`config.mk`:
```
export PLATFORM = ihp-sg13g2
export DESIGN_NAME = qar_timer_arb
export DESIGN_NICKNAME = d
export VERILOG_FILES = /design/src/rtl/qar_timer_arb.sv
export SDC_FILE = /design/constraint.sdc
export NUM_CORES = 1
export LEC_CHECK = 0
export BUFFER_PORTS_ARGS = -buffer_cell sg13g2_buf_2
export CORE_MARGIN = 20
export CORE_UTILIZATION = 40
export DETAILED_ROUTE_END_ITERATION = 8
export GPL_TIMING_DRIVEN = 0
export PLACE_DENSITY = 0.67
export SLEW_MARGIN = 15
export SYNTH_ARGS = -nofsm -noshare
export SYNTH_HDL_FRONTEND = slang
export SYNTH_SLANG_ARGS = --single-unit
export TNS_END_PERCENT = 20
```
`constraint.sdc`:
```
create_clock -name clk -period 1.2 [get_ports clk]
set_input_delay 0.06 -clock clk [delete_from_list [all_inputs] [get_ports clk]]
set_output_delay 0.06 -clock clk [all_outputs]
set_load 0.01 [all_outputs]
```
`src/rtl/qar_timer_arb.sv`:
```
// Two-master round-robin arbiter in front of the QAR timer register port.
// Locked sequences, a lock timeout, a one-cycle issue stage and a one-cycle return stage.
module qar_timer_arb #(
  parameter int         LOCK_TIMEOUT = 16,
  parameter logic [5:0] MAX_ADDR     = 6'h13
) (
  input  logic        clk,
  input  logic        rst_n,
  input  logic        m0_req,
  input  logic        m0_we,
  input  logic [5:0]  m0_addr,
  input  logic [31:0] m0_wdata,
  input  logic        m0_lock,
  output logic        m0_gnt,
  output logic        m0_rvalid,
  output logic [31:0] m0_rdata,
  input  logic        m1_req,
  input  logic        m1_we,
  input  logic [5:0]  m1_addr,
  input  logic [31:0] m1_wdata,
  input  logic        m1_lock,
  output logic        m1_gnt,
  output logic        m1_rvalid,
  output logic [31:0] m1_rdata,
  output logic        t_bus_write,
  output logic        t_bus_read,
  output logic [5:0]  t_addr_word,
  output logic [31:0] t_wdata,
  input  logic [31:0] t_rdata,
  output logic        addr_err,
  output logic        lock_err
);

  typedef enum logic [1:0] {UNLOCKED, LOCK0, LOCK1} state_t;

  state_t      state_reg;
  logic        last_reg;
  logic [7:0]  lock_cnt_reg;
  logic        wr_reg, rd_reg, err_reg;
  logic [5:0]  addr_reg;
  logic [31:0] wdata_reg;
  logic        rd_pend_reg, rd_mst_reg, rd_zero_reg;
  logic        rvalid0_reg, rvalid1_reg;
  logic [31:0] rdata0_reg, rdata1_reg;

  logic        g0, g1, any_gnt, owner_idle, timeout, bad;
  logic        sel_we, sel_lock;
  logic [5:0]  sel_addr;
  logic [31:0] sel_wdata;
  logic [7:0]  cnt_inc;

  always_comb begin
    g0 = 1'b0;
    g1 = 1'b0;
    unique case (state_reg)
      UNLOCKED: begin
        if (m0_req && m1_req) begin
          g0 = last_reg;
          g1 = !last_reg;
        end else begin
          g0 = m0_req;
          g1 = m1_req;
        end
      end
      LOCK0:   g0 = m0_req;
      LOCK1:   g1 = m1_req;
      default: ;
    endcase
    g0 = g0 && rst_n;
    g1 = g1 && rst_n;
  end

  assign any_gnt    = g0 || g1;
  assign sel_we     = g1 ? m1_we    : m0_we;
  assign sel_lock   = g1 ? m1_lock  : m0_lock;
  assign sel_addr   = g1 ? m1_addr  : m0_addr;
  assign sel_wdata  = g1 ? m1_wdata : m0_wdata;
  assign bad        = sel_addr > MAX_ADDR;

  // An owner grant in the same cycle always beats the timeout.
  assign owner_idle = (state_reg == LOCK0 && !g0) || (state_reg == LOCK1 && !g1);
  assign cnt_inc    = lock_cnt_reg + 8'd1;
  assign timeout    = rst_n && owner_idle && (cnt_inc == 8'(LOCK_TIMEOUT));

  always_ff @(posedge clk) begin
    if (!rst_n) begin
      state_reg    <= UNLOCKED;
      last_reg     <= 1'b1;
      lock_cnt_reg <= 8'd0;
      wr_reg       <= 1'b0;
      rd_reg       <= 1'b0;
      err_reg      <= 1'b0;
      addr_reg     <= 6'd0;
      wdata_reg    <= 32'd0;
      rd_pend_reg  <= 1'b0;
      rd_mst_reg   <= 1'b0;
      rd_zero_reg  <= 1'b0;
      rvalid0_reg  <= 1'b0;
      rvalid1_reg  <= 1'b0;
      rdata0_reg   <= 32'd0;
      rdata1_reg   <= 32'd0;
    end else begin
      if (any_gnt) begin
        last_reg     <= g1;
        lock_cnt_reg <= 8'd0;
        state_reg    <= sel_lock ? (g1 ? LOCK1 : LOCK0) : UNLOCKED;
      end else if (owner_idle) begin
        if (timeout) begin
          state_reg    <= UNLOCKED;
          lock_cnt_reg <= 8'd0;
        end else begin
          lock_cnt_reg <= cnt_inc;
        end
      end

      wr_reg  <= any_gnt && sel_we && !bad;
      rd_reg  <= any_gnt && !sel_we && !bad;
      err_reg <= any_gnt && bad;
      if (any_gnt) begin
        addr_reg  <= sel_addr;
        wdata_reg <= sel_wdata;
      end

      // Rejected reads still return, with zero data.
      rd_pend_reg <= any_gnt && !sel_we;
      rd_mst_reg  <= g1;
      rd_zero_reg <= bad;
      rvalid0_reg <= rd_pend_reg && !rd_mst_reg;
      rvalid1_reg <= rd_pend_reg && rd_mst_reg;
      if (rd_pend_reg && !rd_mst_reg) rdata0_reg <= rd_zero_reg ? 32'd0 : t_rdata;
      if (rd_pend_reg && rd_mst_reg)  rdata1_reg <= rd_zero_reg ? 32'd0 : t_rdata;
    end
  end

  assign m0_gnt      = g0;
  assign m1_gnt      = g1;
  assign lock_err    = timeout;
  // Strobes issued just before a reset edge are suppressed so nothing leaks into reset.
  assign t_bus_write = wr_reg && rst_n;
  assign t_bus_read  = rd_reg && rst_n;
  assign addr_err    = err_reg && rst_n;
  assign t_addr_word = addr_reg;
  assign t_wdata     = wdata_reg;
  assign m0_rvalid   = rvalid0_reg;
  assign m1_rvalid   = rvalid1_reg;
  assign m0_rdata    = rdata0_reg;
  assign m1_rdata    = rdata1_reg;

endmodule

```
==> metrics.txt, run 1 <==
# TYPE chip_impl_metric gauge
chip_impl_info{name="run_status",value="finished with violations"} 1
chip_impl_info{name="failed_checks",value="fanout limit, setup timing"} 1
chip_impl_metric{name="setup_tns",unit="ps"} -20.0
chip_impl_metric{name="timing.final.max_slew_violations",unit=""} 0
chip_impl_metric{name="cts_buffers",unit=""} 49
chip_impl_metric{name="tap_cell_count",unit=""} 0
chip_impl_metric{name="synth_area_per_cell",unit="µm²"} 16.3
chip_impl_metric{name="transition_time_at_the_pin_with_the_least_slew_margin",unit="ps"} 219
chip_impl_metric{name="cts.reportedPaths.clkPinSlew",unit="ps"} 20
chip_impl_metric{name="cts-root-to-sink-buffers",unit=""} 3
chip_impl_metric{name="synth_largest_type_area_fraction",unit=""} 0.576
chip_impl_metric{name="detailedPlace.worstSlack",unit="ps"} -233
chip_impl_info{name="cts_tree",value="built"} 1
chip_impl_metric{name="worst_path_arrival",unit="ps"} 1460
chip_impl_metric{name="final-hold-violation-count",unit=""} 0
chip_impl_metric{name="num_antenna_cells",unit=""} 0
chip_impl_metric{name="grt_first_pass_wirelength",unit="mm"} 48.0
chip_impl_info{name="grt_setup_unrepaired",value="yes"} 1
chip_impl_metric{name="drcViolationCount",unit=""} 0
chip_impl_metric{name="post_synth_inst_count",unit=""} 632
chip_impl_metric{name="grtUsageTotal",unit=""} 0.108
chip_impl_metric{name="netlist-cell-type-count",unit=""} 31
chip_impl_info{name="commonest_non_fill_non_tap_cell_in_the_layout",value="buf_2"} 1
chip_impl_metric{name="ir_worst_vdd",unit="mV"} 16.6
chip_impl_metric{name="p_per_area",unit="mW/mm²"} 728
chip_impl_metric{name="ys_seq_area_frac",unit=""} 0.576
chip_impl_metric{name="htree_levels",unit=""} 5
chip_impl_metric{name="dieWidth",unit="µm"} 200
chip_impl_info{name="post_synth_main_area_contributors",value="dfrbpq_1, nor2_1, nor3_1"} 1
chip_impl_metric{name="p_leak",unit="nW"} 631
chip_impl_metric{name="largest_net_degree_at_the_start_of_global_routing",unit=""} 17
chip_impl_metric{name="final_min_period_over_clock_period",unit=""} 1.01
chip_impl_metric{name="place.detailed.instances",unit=""} 1023
chip_impl_metric{name="routed_wl",unit="mm"} 32.9
chip_impl_metric{name="port-buffer-count",unit=""} 224
chip_impl_metric{name="cap_viol_max_count",unit=""} 0
chip_impl_metric{name="initial_utilization",unit=""} 0.415
chip_impl_metric{name="fmax",unit="MHz"} 821
chip_impl_metric{name="detailedPlacementHpwl",unit="mm"} 22.3
chip_impl_metric{name="fp-row-count",unit=""} 41
chip_impl_metric{name="yosysWarningCount",unit=""} 1
chip_impl_metric{name="post_route_cells_drive_above_1_share",unit=""} 0.275
chip_impl_metric{name="drt.antenna.violating_nets",unit=""} 0
chip_impl_metric{name="power_switching_share",unit=""} 0.179
chip_impl_metric{name="fin_ws",unit="ps"} -17.9
chip_impl_metric{name="post-route-min-period",unit="ps"} 1220
chip_impl_metric{name="areaGrowthSynthToFinish",unit="%"} 67.6
chip_impl_metric{name="drt-vias-per-instance",unit=""} 5.32
chip_impl_metric{name="netSwitchingPower",unit="mW"} 2.25
chip_impl_metric{name="worst-path-max-fanout",unit=""} 8
chip_impl_metric{name="clock_latency",unit="ps"} 370
chip_impl_info{name="most-common-layout-cells",value="buf_2, nor2_1, tiehi"} 1
chip_impl_info{name="dominantRegCellSynth",value="dfrbpq_1"} 1
chip_impl_metric{name="synth-seq-cells",unit=""} 121
chip_impl_metric{name="drt_first_pass_iters",unit=""} 5
chip_impl_info{name="hold_class",value="in -> reg"} 1
chip_impl_info{name="launching_element_type_of_the_critical_path",value="flip-flop"} 1
chip_impl_metric{name="vias",unit=""} 6374
chip_impl_metric{name="final-setup-viol-count",unit=""} 3
chip_impl_metric{name="global_route.overflow_total",unit=""} 0
chip_impl_info{name="synth_largest_area_cell",value="dfrbpq_1"} 1
chip_impl_metric{name="final_cells",unit=""} 1199
chip_impl_metric{name="share_of_total_power_in_combinational_logic",unit=""} 0.100
chip_impl_metric{name="number_of_max_fanout_violations_in_the_final_report",unit=""} 1
chip_impl_metric{name="initial_antenna_violation_count",unit=""} 0
chip_impl_metric{name="synthesis.area",unit="mm²"} 0.0103
chip_impl_metric{name="wire_per_inst",unit="µm"} 27.4
chip_impl_metric{name="core",unit="mm²"} 0.0248
chip_impl_metric{name="first_global_vias",unit=""} 6555
chip_impl_metric{name="ios",unit=""} 226
chip_impl_metric{name="postLayoutCoreUtil",unit=""} 0.696
chip_impl_metric{name="fp.dieArea",unit="mm²"} 0.0401
chip_impl_info{name="cts.root.buffer_cell",value="buf_8"} 1
chip_impl_info{name="criticalPathCategory",value="reg -> reg"} 1
chip_impl_metric{name="p_clk_frac",unit=""} 0.440
chip_impl_metric{name="clock_skew",unit="ps"} 11.0
chip_impl_metric{name="weighted_congestion_at_the_end_of_routability_driven_global_placement",unit=""} 0.620
chip_impl_metric{name="floorplan.die.height",unit="µm"} 200
chip_impl_metric{name="crit_required",unit="ps"} 1440
chip_impl_metric{name="final_net_count",unit=""} 1310
chip_impl_metric{name="dr.first_iter.drc_count",unit=""} 332
chip_impl_metric{name="cts.sinks",unit=""} 121
chip_impl_metric{name="cellInternalPower",unit="mW"} 10.3
chip_impl_metric{name="seq_power_share",unit=""} 0.460
chip_impl_info{name="endpoint_kind",value="flip-flop"} 1
chip_impl_metric{name="headroom_to_the_max_slew_limit",unit=""} 0.913
-- cells by family (layout without fill, tap and decap cells) --
kind of cell	after synthesis	in the layout	share of synthesized area
compound gates	121	121	0.107
other cells	1	121	0.000705
mux	1	1	0.00176
buf+inv	56	503	0.0448
xor+xnor	4	4	0.00564
flops	121	121	0.576
simple gates	328	328	0.263
-- worst paths after layout --
kind                                    end  cells past startpoint  slack [ps]         start
worst max-delay path             t_wdata[9]                      7         -20  state_reg[1]
worst min-delay path            rd_pend_reg                      3          20         rst_n
worst max register to register   t_wdata[9]                      7         -20  state_reg[1]
worst min register to register  m0_rdata[5]                      2         300   m0_rdata[5]
-- power by group through the flow --
stage          combinational [mW]  sequential (mW)  clock [mW]
2_1_floorplan               0.419             5.83           0
4_1_cts                      1.16             5.77        5.58
5_1_grt                      1.35             5.79        5.79
3_5_place_dp                0.906             5.81           0
6_report                     1.25             5.78        5.53
3_3_place_gp                0.860             5.81           0
-- layout make-up --
class	instances	area (µm²)
inverters	5	32.7
plain buffers	50	439
tie cells	121	878
flip-flops and latches	121	5930
clock buffers	49	1500
fillers	1114	7530
repair buffers	392	4450
multi-input cells	454	3960
clock inverters	7	38.1
-- cell usage after synthesis (2+ instances only) --
master,count
a21oi_1,70
and2_1,4
and3_1,2
buf_1,37
buf_2,8
buf_4,6
dfrbpq_1,121
inv_1,4
nand2_1,6
nand2b_1,36
nand3_1,8
nand4_1,5
nor2_1,173
nor2b_1,5
nor3_1,76
nor4_1,3
o21ai_1,49
or3_1,3
or4_1,2
xor2_1,3
-- stage by stage --
step / instance area (µm²) / hold WS, ps / total power, mW
after floorplan: 11200 / 155 / 6.25
after global placement: 13200 / 237 / 6.67
after detailed placement: 13500 / 241 / 6.72
after CTS: 17100 / 5.33 / 12.5
after global routing: 17200 / 20.7 / 12.9
final: 17200 / 17.3 / 12.6
-- critical path, cell delays in order, from the launching register on --
cell and delay (ps):
dfrbpq_1 170, buf_4 90, nor2b_1 190, nor2_2 120, buf_1 120, buf_1 160
nor3_1 170, nor3_1 80
-- metal layers --
layer   GRT usage  vias up  wire [µm]
Metal1          -     3233          -
Metal2      0.272     2917      16800
Metal3      0.164      219      14300
Metal4     0.0100        5       1760
Metal5          0        -          7
-- what timing repair did --
item	CTS	global route
resized for setup	21	38
setup endpoints to repair	38	87
hold buffers	114	0
pin swaps	3	6
setup buffers	5	2
endpoints found under the hold margin	107	0
No activity file was read; power rests on OpenSTA's default activity.
==> run 2, diff against run 1 <==
--- a/config.mk
+++ b/config.mk
@@ -5,6 +5,7 @@
 export SDC_FILE = /design/constraint.sdc
 export NUM_CORES = 1
 export LEC_CHECK = 0
+export ABC_AREA = 1
 export BUFFER_PORTS_ARGS = -buffer_cell sg13g2_buf_2
 export CORE_MARGIN = 20
 export CORE_UTILIZATION = 40
==> metrics.txt, run 2 <==
# TYPE chip_impl_metric gauge
chip_impl_info{name="run_status",value="finished with violations"} 1
chip_impl_info{name="failed_checks",value="fanout limit, setup timing"} 1
chip_impl_metric{name="post-route-min-period",unit="ps"} 1300
chip_impl_metric{name="floorplan.die.height",unit="µm"} 198
chip_impl_info{name="critical_path.cell_chain",value="nand2_2 -> nor2b_2 -> nand3_1 -> buf_1 -> nand2_2 -> nand2_2 -> nor2_2 -> nand2_2 -> inv_2 -> buf_8"} 1
chip_impl_metric{name="rr_worst_depth",unit=""} 11
chip_impl_metric{name="tap_cell_count",unit=""} 0
chip_impl_metric{name="initial_antenna_violation_count",unit=""} 0
chip_impl_metric{name="drt-vias-per-instance",unit=""} 5.40
chip_impl_metric{name="global_route.overflow_total",unit=""} 0
chip_impl_metric{name="fin_ws",unit="ps"} -99.7
chip_impl_metric{name="post_synth_inst_count",unit=""} 615
chip_impl_metric{name="detailroute.wirelength.metal4",unit="mm"} 1.91
chip_impl_metric{name="postLayoutCoreUtil",unit=""} 0.721
chip_impl_metric{name="ios",unit=""} 226
chip_impl_metric{name="grtUsageTotal",unit=""} 0.107
chip_impl_info{name="crit_top_cell",value="nand2_2"} 1
chip_impl_metric{name="port-buffer-count",unit=""} 224
chip_impl_metric{name="htree_levels",unit=""} 5
chip_impl_metric{name="synth_area_per_cell",unit="µm²"} 16.2
chip_impl_metric{name="headroom_to_the_max_slew_limit",unit=""} 0.904
chip_impl_metric{name="cts-root-to-sink-buffers",unit=""} 3
chip_impl_metric{name="p_per_area",unit="mW/mm²"} 736
chip_impl_metric{name="ys_seq_area_frac",unit=""} 0.593
chip_impl_metric{name="wl_on_metal2",unit="mm"} 17.6
chip_impl_info{name="cts.root.buffer_cell",value="buf_8"} 1
chip_impl_info{name="launching_element_type_of_the_critical_path",value="flip-flop"} 1
chip_impl_metric{name="final_net_count",unit=""} 1317
chip_impl_metric{name="final_min_period_over_clock_period",unit=""} 1.08
chip_impl_metric{name="clock_latency",unit="ps"} 370
chip_impl_metric{name="cts_buffers",unit=""} 49
chip_impl_metric{name="grt_first_pass_wirelength",unit="mm"} 46.4
chip_impl_info{name="crit_path_top_delay_cell",value="dfrbpq_2"} 1
chip_impl_metric{name="cts.reportedPaths.clkPinSlew",unit="ps"} 20
chip_impl_info{name="yosys.cell_count.top_type",value="dfrbpq_1"} 1
chip_impl_info{name="post_synth_main_area_contributors",value="dfrbpq_1, o21ai_1, a21oi_1"} 1
chip_impl_info{name="post_synth_most_frequent_cells",value="dfrbpq_1, o21ai_1, a21oi_1"} 1
chip_impl_info{name="dominantRegCellSynth",value="dfrbpq_1"} 1
chip_impl_info{name="hold_class",value="in -> reg"} 1
chip_impl_metric{name="cap_viol_max_count",unit=""} 0
chip_impl_metric{name="yosysWarningCount",unit=""} 1
chip_impl_info{name="worst_path_dominant_cell_family",value="simple AND/OR/NAND/NOR gates"} 1
chip_impl_metric{name="initial_utilization",unit=""} 0.409
chip_impl_info{name="worstReg2RegStart",value="state_reg[1]"} 1
chip_impl_metric{name="clock_skew",unit="ps"} 7.57
chip_impl_metric{name="synth_largest_type_area_fraction",unit=""} 0.593
chip_impl_metric{name="synth-seq-cells",unit=""} 121
chip_impl_metric{name="timing.reg2reg.setup_slack",unit="ps"} -70
chip_impl_metric{name="worst-path-max-fanout",unit=""} 3
chip_impl_info{name="endpoint_kind",value="primary output"} 1
chip_impl_metric{name="setup_tns",unit="ps"} -170
chip_impl_metric{name="post_route_cells_drive_above_1_share",unit=""} 0.308
chip_impl_metric{name="final-hold-violation-count",unit=""} 0
chip_impl_metric{name="detailroute.wirelength.metal3",unit="mm"} 14.3
chip_impl_metric{name="fin_worst_hold_slack",unit="ps"} 79.8
chip_impl_metric{name="drt_first_pass_iters",unit=""} 5
chip_impl_metric{name="final-setup-viol-count",unit=""} 3
chip_impl_metric{name="number_of_max_fanout_violations_in_the_final_report",unit=""} 1
chip_impl_info{name="worstReg2RegEnd",value="t_wdata[17]"} 1
chip_impl_metric{name="final_design_area_no_fill",unit="mm²"} 0.0176
chip_impl_metric{name="fp.dieArea",unit="mm²"} 0.0392
chip_impl_metric{name="detailedPlace.worstSlack",unit="ps"} -524
chip_impl_info{name="hold_path_startpoint",value="rst_n"} 1
chip_impl_metric{name="vias",unit=""} 6514
chip_impl_info{name="top_layer_used",value="Metal4"} 1
chip_impl_metric{name="first_global_vias",unit=""} 6327
chip_impl_metric{name="fmax",unit="MHz"} 769
chip_impl_metric{name="worst_path_arrival",unit="ps"} 1240
chip_impl_metric{name="drt.antenna.violating_nets",unit=""} 0
chip_impl_info{name="worst_hold_path.endpoint",value="rd_zero_reg"} 1
chip_impl_metric{name="weighted_congestion_at_the_end_of_routability_driven_global_placement",unit=""} 0.614
chip_impl_info{name="synth_largest_area_cell",value="dfrbpq_1"} 1
chip_impl_info{name="grt_setup_unrepaired",value="yes"} 1
chip_impl_metric{name="synthesis.area",unit="mm²"} 0.00999
chip_impl_info{name="most-common-layout-cells",value="buf_2, tiehi, dfrbpq_1"} 1
chip_impl_metric{name="critPathMaxStageDelay",unit="ps"} 200
chip_impl_metric{name="post_dp_cell_area",unit="mm²"} 0.0132
chip_impl_metric{name="ir_worst_vdd",unit="mV"} 19.5
chip_impl_info{name="criticalPathCategory",value="reg -> out"} 1
chip_impl_metric{name="dr.first_iter.drc_count",unit=""} 385
chip_impl_metric{name="fp-row-count",unit=""} 41
chip_impl_metric{name="areaGrowthSynthToFinish",unit="%"} 76.1
chip_impl_metric{name="timing.final.max_slew_violations",unit=""} 0
chip_impl_metric{name="crit_required",unit="ps"} 1140
chip_impl_metric{name="p_leak",unit="nW"} 613
chip_impl_metric{name="netlist-cell-type-count",unit=""} 24
chip_impl_metric{name="whs_path_depth",unit=""} 4
chip_impl_metric{name="core",unit="mm²"} 0.0244
chip_impl_metric{name="dieWidth",unit="µm"} 198
chip_impl_metric{name="wire_per_inst",unit="µm"} 28.0
chip_impl_metric{name="drcViolationCount",unit=""} 0
chip_impl_metric{name="largest_net_degree_at_the_start_of_global_routing",unit=""} 17
chip_impl_metric{name="routed_wl",unit="mm"} 33.8
chip_impl_metric{name="detailedPlacementHpwl",unit="mm"} 21.5
chip_impl_metric{name="cts.sinks",unit=""} 121
chip_impl_metric{name="transition_time_at_the_pin_with_the_least_slew_margin",unit="ps"} 240
chip_impl_info{name="commonest_non_fill_non_tap_cell_in_the_layout",value="buf_2"} 1
chip_impl_info{name="cts_tree",value="built"} 1
chip_impl_metric{name="num_antenna_cells",unit=""} 0
chip_impl_metric{name="final_cells",unit=""} 1206
chip_impl_metric{name="post-layout-total-power",unit="mW"} 12.9
chip_impl_metric{name="critical_path_buf_inv_count",unit=""} 3
chip_impl_metric{name="place.detailed.instances",unit=""} 997
chip_impl_metric{name="worst-path-stages",unit=""} 10
## run 2: cell types whose count changed after synthesis, sizes merged, moves of 3 or more
| cell | before | now |
|---|---|---|
| a21oi | 70 | 105 |
| buf | 51 | 42 |
| inv | 5 | 61 |
| nand2 | 7 | 70 |
| nand2b | 36 | 7 |
| nand4 | 5 | 1 |
| nor2 | 174 | 48 |
| nor2b | 6 | 26 |
| nor3 | 76 | 6 |
| nor4 | 3 | 0 |
| o21ai | 49 | 113 |
| or3 | 3 | 0 |
## run 2: what timing repair did
action,in CTS,in global routing
endpoints found under the setup margin,53,78
endpoints found under the hold margin,106,0
setup buffers,27,19
hold buffers,113,0
pin swaps,6,21
gates resized for setup,37,85
gates cloned,0,0
## run 2: cell type report
type / instances / area (µm²)
plain buffers: 42 / 570
fillers: 1007 / 6810
flip-flops and latches: 121 / 5940
inverters: 61 / 361
clock buffers: 49 / 1500
repair buffers: 415 / 4780
multi-input cells: 390 / 3510
tie cells: 121 / 878
clock inverters: 7 / 38.1
## run 2: worst max path at each step
stage / from / endpoint / slack [ps]
2_1_floorplan: state_reg[1] / state_reg[0] / 210
3_3_place_gp: state_reg[1] / state_reg[0] / 30
3_5_place_dp: rst_n / t_wdata[28] / -520
4_1_cts: lock_cnt_reg[0] / lock_err / -40
5_1_grt: lock_cnt_reg[1] / lock_err / -170
6_report: lock_cnt_reg[1] / lock_err / -100
## run 2: cells by family after synthesis
logic type / count (synthesis) / synth area share
AND/OR/NAND/NOR: 170 / 0.136
XOR/XNOR: 1 / 0.00145
buffers and inverters: 103 / 0.0690
flip-flops: 121 / 0.593
AO/OA/AOI/OAI: 219 / 0.199
other: 1 / 0.000727
## run 2: power breakdown
| part | internal [mW] | switching [mW] | total, mW |
|---|---|---|---|
| clock | 3.96 | 1.61 | 5.58 |
| sequential | 5.83 | 0.107 | 5.94 |
| combinational | 0.726 | 0.697 | 1.42 |
## run 2: worst min-delay path, delay by kind of cell
kind | cells | cell delay, ps
buffers and inverters | 3 | 300
and+or+nand+nor | 1 | 50
## run 2: routing by layer
| layer | up-vias | GRT usage |
|---|---|---|
| Metal1 | 3186 | - |
| Metal3 | 287 | 0.164 |
| Metal5 | - | 0 |
| Metal2 | 3041 | 0.273 |
| Metal4 | 0 | 0.00319 |
